`src/rtl/mem_burst_master_pkg.sv`:
```
`default_nettype none
// ============================================================================
// Package     : mem_burst_master_pkg
// Description : Shared definitions for the exmem burst master: memory
//               geometry, byte-lane index width and the controller states.
// Revision    : 1.0 - initial release
// ============================================================================
package mem_burst_master_pkg;

  localparam int MEM_DEPTH = 256;
  localparam int MAX_BYTES = 4;
  localparam int LANE_BITS = $clog2(MAX_BYTES);

  typedef enum logic [1:0] {
    S_IDLE   = 2'd0,
    S_ACCESS = 2'd1,
    S_RESP   = 2'd2
  } state_t;

endpackage
`default_nettype wire

```
`src/rtl/mem_rd_assemble.sv`:
```
`default_nettype none
// ============================================================================
// Module      : mem_rd_assemble
// Description : Byte-lane capture register. Collects read bytes into a
//               little-endian word, one lane per write enable.
// Ports       : clk, reset (async, active-high)
//               clr_i   - zero the whole word (wins over we_i)
//               we_i    - write din_i into lane idx_i
//               idx_i   - lane index
//               din_i   - byte to capture
//               dout_o  - assembled word
// Revision    : 1.0 - initial release
// ============================================================================
module mem_rd_assemble #(
  parameter int WIDTH = 8,
  parameter int LANES = 4
) (
  input  logic                       clk,
  input  logic                       reset,
  input  logic                       clr_i,
  input  logic                       we_i,
  input  logic [$clog2(LANES)-1:0]   idx_i,
  input  logic [WIDTH-1:0]           din_i,
  output logic [LANES*WIDTH-1:0]     dout_o
);

  localparam int IDX_BITS = $clog2(LANES);

  generate
    for (genvar l = 0; l < LANES; l++) begin : g_lane
      logic [WIDTH-1:0] lane_q;

      always_ff @(posedge clk or posedge reset) begin
        if (reset) begin
          lane_q <= '0;
        end else if (clr_i) begin
          lane_q <= '0;
        end else if (we_i && (idx_i == IDX_BITS'(l))) begin
          lane_q <= din_i;
        end
      end

      assign dout_o[l*WIDTH +: WIDTH] = lane_q;
    end
  endgenerate

endmodule
`default_nettype wire

```
`src/rtl/mem_burst_master.sv`:
```
`default_nettype none
// ============================================================================
// Module      : mem_burst_master
// Description : Processor-side initiator for the negedge-clocked exmem byte
//               RAM. Accepts a 1..MAX_BYTES command, issues one byte access
//               per cycle and returns read bytes as a little-endian word.
// Ports       : clk, reset (async, active-high)
//               cmd_valid/cmd_ready/cmd_write/cmd_adr/cmd_len/cmd_wdata
//               resp_valid/resp_ready/resp_rdata/resp_err
//               mem_en/mem_memwrite/mem_adr/mem_writedata (registered), mem_memdata
// Config      : MEM_BURST_ADR_CHECK_EN - reject bursts that run past the top
//               address with resp_err instead of wrapping.
// Revision    : 1.0 - initial release
// ============================================================================
module mem_burst_master
  import mem_burst_master_pkg::*;
#(
  parameter int WIDTH     = 8,
  parameter int ADDR_BITS = 8,
  parameter int MAX_BYTES = 4
) (
  input  logic                          clk,
  input  logic                          reset,
  input  logic                          cmd_valid,
  output logic                          cmd_ready,
  input  logic                          cmd_write,
  input  logic [ADDR_BITS-1:0]          cmd_adr,
  input  logic [$clog2(MAX_BYTES)-1:0]  cmd_len,
  input  logic [MAX_BYTES*WIDTH-1:0]    cmd_wdata,
  output logic                          resp_valid,
  input  logic                          resp_ready,
  output logic [MAX_BYTES*WIDTH-1:0]    resp_rdata,
  output logic                          resp_err,
  output logic                          mem_en,
  output logic                          mem_memwrite,
  output logic [ADDR_BITS-1:0]          mem_adr,
  output logic [WIDTH-1:0]              mem_writedata,
  input  logic [WIDTH-1:0]              mem_memdata
);

  localparam int LEN_BITS  = $clog2(MAX_BYTES);
  localparam int DATA_BITS = MAX_BYTES * WIDTH;

`ifdef MEM_BURST_ADR_CHECK_EN
  localparam bit ADR_CHECK_EN = 1'b1;
`else
  localparam bit ADR_CHECK_EN = 1'b0;
`endif

  state_t                 state_q, state_d;
  logic [LEN_BITS-1:0]    cnt_q, cnt_d;
  logic [LEN_BITS-1:0]    len_q, len_d;
  logic [DATA_BITS-1:0]   wdata_q, wdata_d;
  logic                   en_q, en_d;
  logic                   we_q, we_d;
  logic [ADDR_BITS-1:0]   adr_q, adr_d;
  logic [WIDTH-1:0]       wd_q, wd_d;
  logic                   valid_q, valid_d;
  logic                   ovf_q, ovf_d;
  logic                   err_q, err_d;
  logic                   rd_clr;
  logic                   rd_cap;

  logic [LEN_BITS-1:0]    cnt_nxt;
  logic [ADDR_BITS:0]     burst_end;
  logic                   burst_ovf;

  assign cnt_nxt   = cnt_q + LEN_BITS'(1);
  // One extra bit catches a burst whose last byte lies past the top address.
  assign burst_end = {1'b0, cmd_adr} + (ADDR_BITS+1)'(cmd_len);
  assign burst_ovf = ADR_CHECK_EN && burst_end[ADDR_BITS];

  always_ff @(posedge clk or posedge reset) begin
    if (reset) begin
      state_q <= S_IDLE;
      cnt_q   <= '0;
      len_q   <= '0;
      wdata_q <= '0;
      en_q    <= 1'b0;
      we_q    <= 1'b0;
      adr_q   <= '0;
      wd_q    <= '0;
      valid_q <= 1'b0;
      ovf_q   <= 1'b0;
      err_q   <= 1'b0;
    end else begin
      state_q <= state_d;
      cnt_q   <= cnt_d;
      len_q   <= len_d;
      wdata_q <= wdata_d;
      en_q    <= en_d;
      we_q    <= we_d;
      adr_q   <= adr_d;
      wd_q    <= wd_d;
      valid_q <= valid_d;
      ovf_q   <= ovf_d;
      err_q   <= err_d;
    end
  end

  always_comb begin
    state_d = state_q;
    cnt_d   = cnt_q;
    len_d   = len_q;
    wdata_d = wdata_q;
    en_d    = en_q;
    we_d    = we_q;
    adr_d   = adr_q;
    wd_d    = wd_q;
    valid_d = valid_q;
    ovf_d   = ovf_q;
    err_d   = err_q;
    rd_clr  = 1'b0;
    rd_cap  = 1'b0;

    case (state_q)
      S_IDLE: begin
        if (cmd_valid) begin
          rd_clr  = 1'b1;
          len_d   = cmd_len;
          wdata_d = cmd_wdata;
          cnt_d   = '0;
          adr_d   = cmd_adr;
          wd_d    = cmd_wdata[WIDTH-1:0];
          err_d   = 1'b0;
          ovf_d   = burst_ovf;
          // A rejected burst never touches memory.
          en_d    = !burst_ovf;
          we_d    = cmd_write && !burst_ovf;
          state_d = S_ACCESS;
        end
      end

      S_ACCESS: begin
        // The byte issued last cycle is on mem_memdata now; capture it while
        // the next byte goes out.
        rd_cap = en_q && !we_q;
        if (ovf_q || (cnt_q == len_q)) begin
          en_d    = 1'b0;
          we_d    = 1'b0;
          valid_d = 1'b1;
          err_d   = ovf_q;
          ovf_d   = 1'b0;
          state_d = S_RESP;
        end else begin
          cnt_d = cnt_nxt;
          adr_d = adr_q + ADDR_BITS'(1);
          wd_d  = wdata_q[cnt_nxt*WIDTH +: WIDTH];
        end
      end

      S_RESP: begin
        if (resp_ready) begin
          valid_d = 1'b0;
          err_d   = 1'b0;
          state_d = S_IDLE;
        end
      end

      default: begin
        state_d = S_IDLE;
      end
    endcase
  end

  mem_rd_assemble #(
    .WIDTH (WIDTH),
    .LANES (MAX_BYTES)
  ) u_rd_assemble (
    .clk    (clk),
    .reset  (reset),
    .clr_i  (rd_clr),
    .we_i   (rd_cap),
    .idx_i  (cnt_q),
    .din_i  (mem_memdata),
    .dout_o (resp_rdata)
  );

  assign cmd_ready     = (state_q == S_IDLE);
  assign resp_valid    = valid_q;
  assign resp_err      = err_q;
  assign mem_en        = en_q;
  assign mem_memwrite  = we_q;
  assign mem_adr       = adr_q;
  assign mem_writedata = wd_q;

endmodule
`default_nettype wire

```
`config.mk`:
```
export PLATFORM = ihp-sg13g2
export DESIGN_NAME = mem_burst_master
export DESIGN_NICKNAME = d
export VERILOG_FILES = /design/src/rtl/mem_burst_master_pkg.sv /design/src/rtl/mem_rd_assemble.sv /design/src/rtl/mem_burst_master.sv
export SDC_FILE = /design/constraint.sdc
export NUM_CORES = 1
export LEC_CHECK = 0
export ABC_CLOCK_PERIOD_IN_PS = 1750
export BUFFER_PORTS_ARGS = -buffer_cell sg13g2_buf_4
export CORE_MARGIN = 20
export CORE_UTILIZATION = 49
export CTS_CLUSTER_SIZE = 5
export DETAILED_ROUTE_END_ITERATION = 7
export PLACE_DENSITY = 0.78
export SLEW_MARGIN = 20
export SYNTH_ARGS = -nofsm -noshare
export SYNTH_HDL_FRONTEND = slang
export SYNTH_SLANG_ARGS = --single-unit
export TNS_END_PERCENT = 1
```
`constraint.sdc`:
```
create_clock -name clk -period 1.75 [get_ports clk]
set_input_delay 0.0875 -clock clk [delete_from_list [all_inputs] [get_ports clk]]
set_output_delay 0.0875 -clock clk [all_outputs]
set_load 0.01 [all_outputs]
```
Word level (Yosys, flattened, before mapping)
Index checks and enable logic that the tools add are counted.

storage, ports and cells
  bits in registers = 91
  latch bits = 0
  RAM bits = 0
  ROM bits = 0
  bits of input ports = 55
  output and inout bits = 53
  logic and storage cells = 86
  memories = 0

cells by class
  $add $sub $neg = 2
  $mul = 0
  div/mod/pow operators = 0
  order comparisons = 0
  equality and inequality tests = 10
  shift operators = 1
  muxes and demuxes = 36
  bitwise logic cells = 0
  reduce and logical (&&, ||, !) cells = 22

operator list
  operator             number
  $mux 8               12
  $pmux 8 s2           2
  $shiftx 32x6->8      1
  $reduce_and 3->1     4
  $reduce_bool 2->1    6
  $mux 1               10
  $mux 2               5
  $add 8x1->8 const B  1
  $ne 2x2->1 const B   4
  $pmux 1 s2           4
  $eq 2x2->1 const B   3
  $pmux 2 s3           1
  $logic_and 1x1->1    5
  $eq 2x1->1 const B   2
  $logic_not 2->1      2
  $pmux 2 s2           1
  $reduce_and 4->1     1
  $pmux 1 s3           1
  $reduce_bool 3->1    1
  $add 2x1->2 const B  1
  $eq 2x2->1           1
  $reduce_and 2->1     1
  $logic_not 1->1      1
  $logic_or 1x1->1     1

Depth between registers and ports, before layout
  depth in word-level cells = 6
  depth in mapped cells = 7
  depth with buffers taken out = 5

By module
A second synthesis with hierarchy kept.

second synthesis, totals
  cell total of the unflattened synthesis = 351
  area, all modules = 7,687.3 um^2

by module, submodules not included
  module            instances  cells each  area an instance (um^2)  sequential area each (um^2)
  mem_burst_master  1          221         4,938.5                  2,792.4
  mem_rd_assemble   1          130         2,748.8                  1,567.6

Least setup slack after synthesis
OpenSTA, ideal clock, no wires.

  kind = register to register
  start point = register state_q[0]
  end point = register wd_q[0], in the netlist mem_writedata[0]
  library setup time = 0.122 ns
  arrival = 0.894 ns
  required time = 1.628 ns
  slack = 0.734 ns
  stages on the path, launching flop included = 8
  buffers on the path = 2
  clock period less this slack = 1.016 ns
  cells stage by stage = dfrbpq_1 nor2_1 and2_1 buf_1 nor2_2 inv_4 buf_8 mux2_1

on the way
  cells in the longest elaborated chain, start to end = 3
  elaborated cells on any way between the ends = 7
  those cells by class = eq/ne (3); mux (1); reduce/logical (3)

ends and longest elaborated chain
  element                                                           RTL line                source
  start: declaration                                                mem_burst_master.sv:50  state_t state_q, state_d;
  start signal: assignment                                          mem_burst_master.sv:87  state_q <= state_d;
  $logic_not 2->1 *                                                 n/a
  via cmd_ready                                                     mem_burst_master.sv:25  output logic cmd_ready,
  $ne 2x2->1 (no source line) or $reduce_bool 2->1 (tied branches)  n/a
  $reduce_and 3->1 (no source line)                                 n/a
  end signal: assignment                                            mem_burst_master.sv:94  wd_q <= wd_d;
  end: declaration                                                  mem_burst_master.sv:57  logic [WIDTH-1:0] wd_q, wd_d;

Mark *: on every way through the listed nets, which the timed path passes. The rest lies on a longest branch.
A chain may end at the register's enable or synchronous reset.

Final worst setup path
  start point = register state_q[0]
  end point = register u_rd_assemble.g_lane[2].lane_q[0]

on the way
  cells in the longest elaborated chain, start to end = 4
  elaborated cells on any way between the ends = 7
  those cells by class = eq/ne (1); mux (3); reduce/logical (3)

ends and longest elaborated chain
  element                             RTL line                 source
  $eq 2x1->1                          mem_burst_master.sv:116  case (state_q)
  $mux 1                              mem_burst_master.sv:116
  $logic_and 1x1->1                   mem_rd_assemble.sv:38    end else if (we_i && (idx_i == IDX_BITS'(l))) begin
  $reduce_bool 2->1 (no source line)  n/a
  end signal: assignment              mem_rd_assemble.sv:39    lane_q <= din_i;
  end: declaration                    mem_rd_assemble.sv:31    logic [WIDTH-1:0] lane_q;

Parallel ways exist; a longest one is shown, timed or not.

==> out/metrics.csv <==
metric,value,unit
status,finished with violations,
violations,max-fanout violations,
cp.depth,5,
max-cap-violations,0,
drt-initial-drc-count,137,
placed_cells,506,
place_area,9280,sq um
antenna_found_initial,0,
synthCells,383,
syn_nets,438,
cts_num_sinks,89,
required,1960,ps
cts.htree.levels,4,
portBuffers,106,
vias_per_cell,5.91,
fin_crit_sh,0.810,
fill_cells,625,
p_per_area,797,nW/um^2
endpoint_kind,register,
ir_worst_vdd,0.0151,V
drive_above_1_share,0.223,
critPathBufInv,1,
crit_type,register to register,
clk_path_buf_depth,2,
hold_slack,38.8,ps
yosys-top-cells-area,"dfrbpq_1, mux2_1, nand2_1, nand3_1, o21ai_1",
finalNonFillerCells,582,
rsz0062_at_grt,no,
skew,5.27,ps
cts_root_buf,buf_4,
clk_latency,340,ps
slowest_delay,410,ps
dieWidth,165,um
slew_violations,0,
crit_slowest_cell,nand4_1,
core-area,15100,sq um
die_area,27200,sq um
syn2layout_area_growth,37.9,%
r2r_end,u_rd_assemble.g_lane[2].lane_q[0]$_DFFE_PP0P_,
drt-total-wl,16600,um
path_cells,nor2b_1 > buf_1 > nand4_1 > nand2_1 > a21oi_1,
dieHeight,165,um
hold_class,input port to register,
seq_area_frac_synth,0.569,
max_slew_margin,0.826,
num_rows,32,
drtPass1Iterations,4,
hold_viol_final,0,
drv_fanout,1,
cts_tree,done,
cts_setup_buffers,0,
p_leak,386,nW
crit_path_start_kind,register,
synth_top_area_cell,dfrbpq_1,
cts_resized,0,
ant_nets,0,
yosysTopAreaCellShare,0.569,
hold_path.startpoint,cmd_adr[0],
grt_max_degree,17,
yosysWarnings,1,
cts_buffers,17,
overflow,0,
ioPinCount,108,
place_congestion,0.511,
utilization,0.700,
synth_cell_types,28,
r2r_slack,330,ps
cp_top_family,simple AND/OR/NAND/NOR gates,
tns,0,ps
grt_pass1_wl,25700,um
vias,3438,
wire_per_inst,28.6,um
grt_use_total,0.0845,
finalSetupViolCount,0,
clk_pin_slew,40,ps
startpoint,state_q[0]$_DFFE_PP0P_,
syn-cell-area,7660,sq um
layout_min_cycle_time,1420,ps
critPathMaxFanout,8,
grt_pass1_vias,3628,
cp.arrival,1620,ps
r2r_start,state_q[0]$_DFFE_PP0P_,
synth-seq-cells,89,
fin_area,10600,sq um
r2r_cells,5,
num_antenna_cells,0,
fin_nets,632,
num_tap_cells,0,
postCtsHoldBufs,52,
start_util,0.507,
avgSynthCellArea,20.0,sq um
crit_path_end,u_rd_assemble.g_lane[2].lane_q[0]$_DFFE_PP0P_,
dp_hpwl,12500,um
worst_pin_slew,436,ps
drc,0,
fmax,705,MHz
-- sequential cells by signal (all words and copies together), names as in the netlist --
register	flops
state_q	2
u_rd_assemble.g_lane.lane_q	32
mem_writedata	8
cnt_q	2
mem_memwrite	1
mem_adr	8
wdata_q	32
len_q	2
resp_valid	1
mem_en	1
-- synth_stat cells (all sizes together) --
library cell	number
dfrbpq	89
mux2	75
nand2	54
nand3	28
buf	27
o21ai	21
a21oi	20
and2	17
inv	12
nor2	7
nand4	6
a221oi	4
a22oi	4
a21o	3
and4	3
nor2b	3
nand2b	2
xnor2	2
xor2	2
and3	1
nor3	1
or2	1
tielo	1
-- report_power, final --
part | switching [mW] | internal [mW] | total, mW
registers | 0.401 | 3.98 | 4.38
logic | 1.23 | 1.59 | 2.83
clock network | 0.515 | 0.701 | 1.22
total | 2.15 | 6.27 | 8.42
-- cell usage in the layout, fill, tap and decap left out, types with 2 or more instances in the layout --
| master | Yosys | layout |
|---|---|---|
| nor2_1 | 6 | 6 |
| nand4_1 | 6 | 6 |
| buf_4 | 0 | 108 |
| buf_1 | 15 | 41 |
| a22oi_1 | 4 | 4 |
| xnor2_1 | 2 | 2 |
| a221oi_1 | 4 | 4 |
| inv_1 | 11 | 17 |
| dfrbpq_1 | 89 | 89 |
| buf_8 | 2 | 16 |
| a21o_1 | 3 | 3 |
| o21ai_1 | 21 | 21 |
| a21oi_1 | 19 | 19 |
| nand2b_1 | 2 | 2 |
| buf_2 | 10 | 2 |
| and2_1 | 17 | 17 |
| mux2_1 | 75 | 75 |
| nor2b_1 | 3 | 3 |
| dlygate4sd3_1 | 0 | 52 |
| nand3_1 | 28 | 28 |
| xor2_1 | 2 | 2 |
| nand2_1 | 54 | 54 |
| and4_1 | 3 | 3 |
-- layer usage --
metal	track usage	wire, um	share of wire	vias to the layer above
Metal1	-	-	-	1787
Metal2	0.229	9410	0.57	1562
Metal3	0.119	6650	0.40	89
Metal4	0.00388	591	0.036	0
Metal5	0	0	0	-
-- worst min-delay path: stages --
cell and delay, ps:
buf_4 60, nand2_1 30, o21ai_1 50, a21o_1 110
-- final cells by class --
class,count,area [sq um],share of cell area
inverters,12,72.6,0.00687
multi-input cells,254,2980,0.282
repair buffers,202,2720,0.257
flip-flops and latches,89,4360,0.413
tie cells,1,7.26,0.000687
clock inverters,7,38.1,0.00361
clock buffers,17,392,0.0371
-- cell families after synthesis --
kind of cell | Yosys count | synth area share
flip-flops | 89 | 0.569
multiplexers | 75 | 0.178
AO/OA/AOI/OAI | 52 | 0.0675
other | 1 | 0.000947
XOR/XNOR | 4 | 0.00758
buffers and inverters | 39 | 0.0415
AND/OR/NAND/NOR | 123 | 0.136
-- metrics by stage --
step / worst slack (ps) / power [mW]
after global placement: 433 / 7.07
after detailed placement: 393 / 7.16
after floorplan: 678 / 6.10
after global routing: 238 / 8.83
after CTS: 372 / 8.45
final: 332 / 8.42
-- worst min path at each step --
stage / endpoint / slack, ps / cells past startpoint
floorplan: state_q[1]$_DFFE_PP0P_ / 170 / 1
global placement: state_q[1]$_DFFE_PP0P_ / 250 / 2
detailed placement: mem_memwrite$_DFFE_PP0P_ / 260 / 3
CTS: mem_adr[0]$_DFFE_PP0P_ / 30 / 4
global route: mem_adr[0]$_DFFE_PP0P_ / 20 / 4
finish: mem_adr[0]$_DFFE_PP0P_ / 40 / 4
Note: power is estimated with default switching activity, not from simulation.
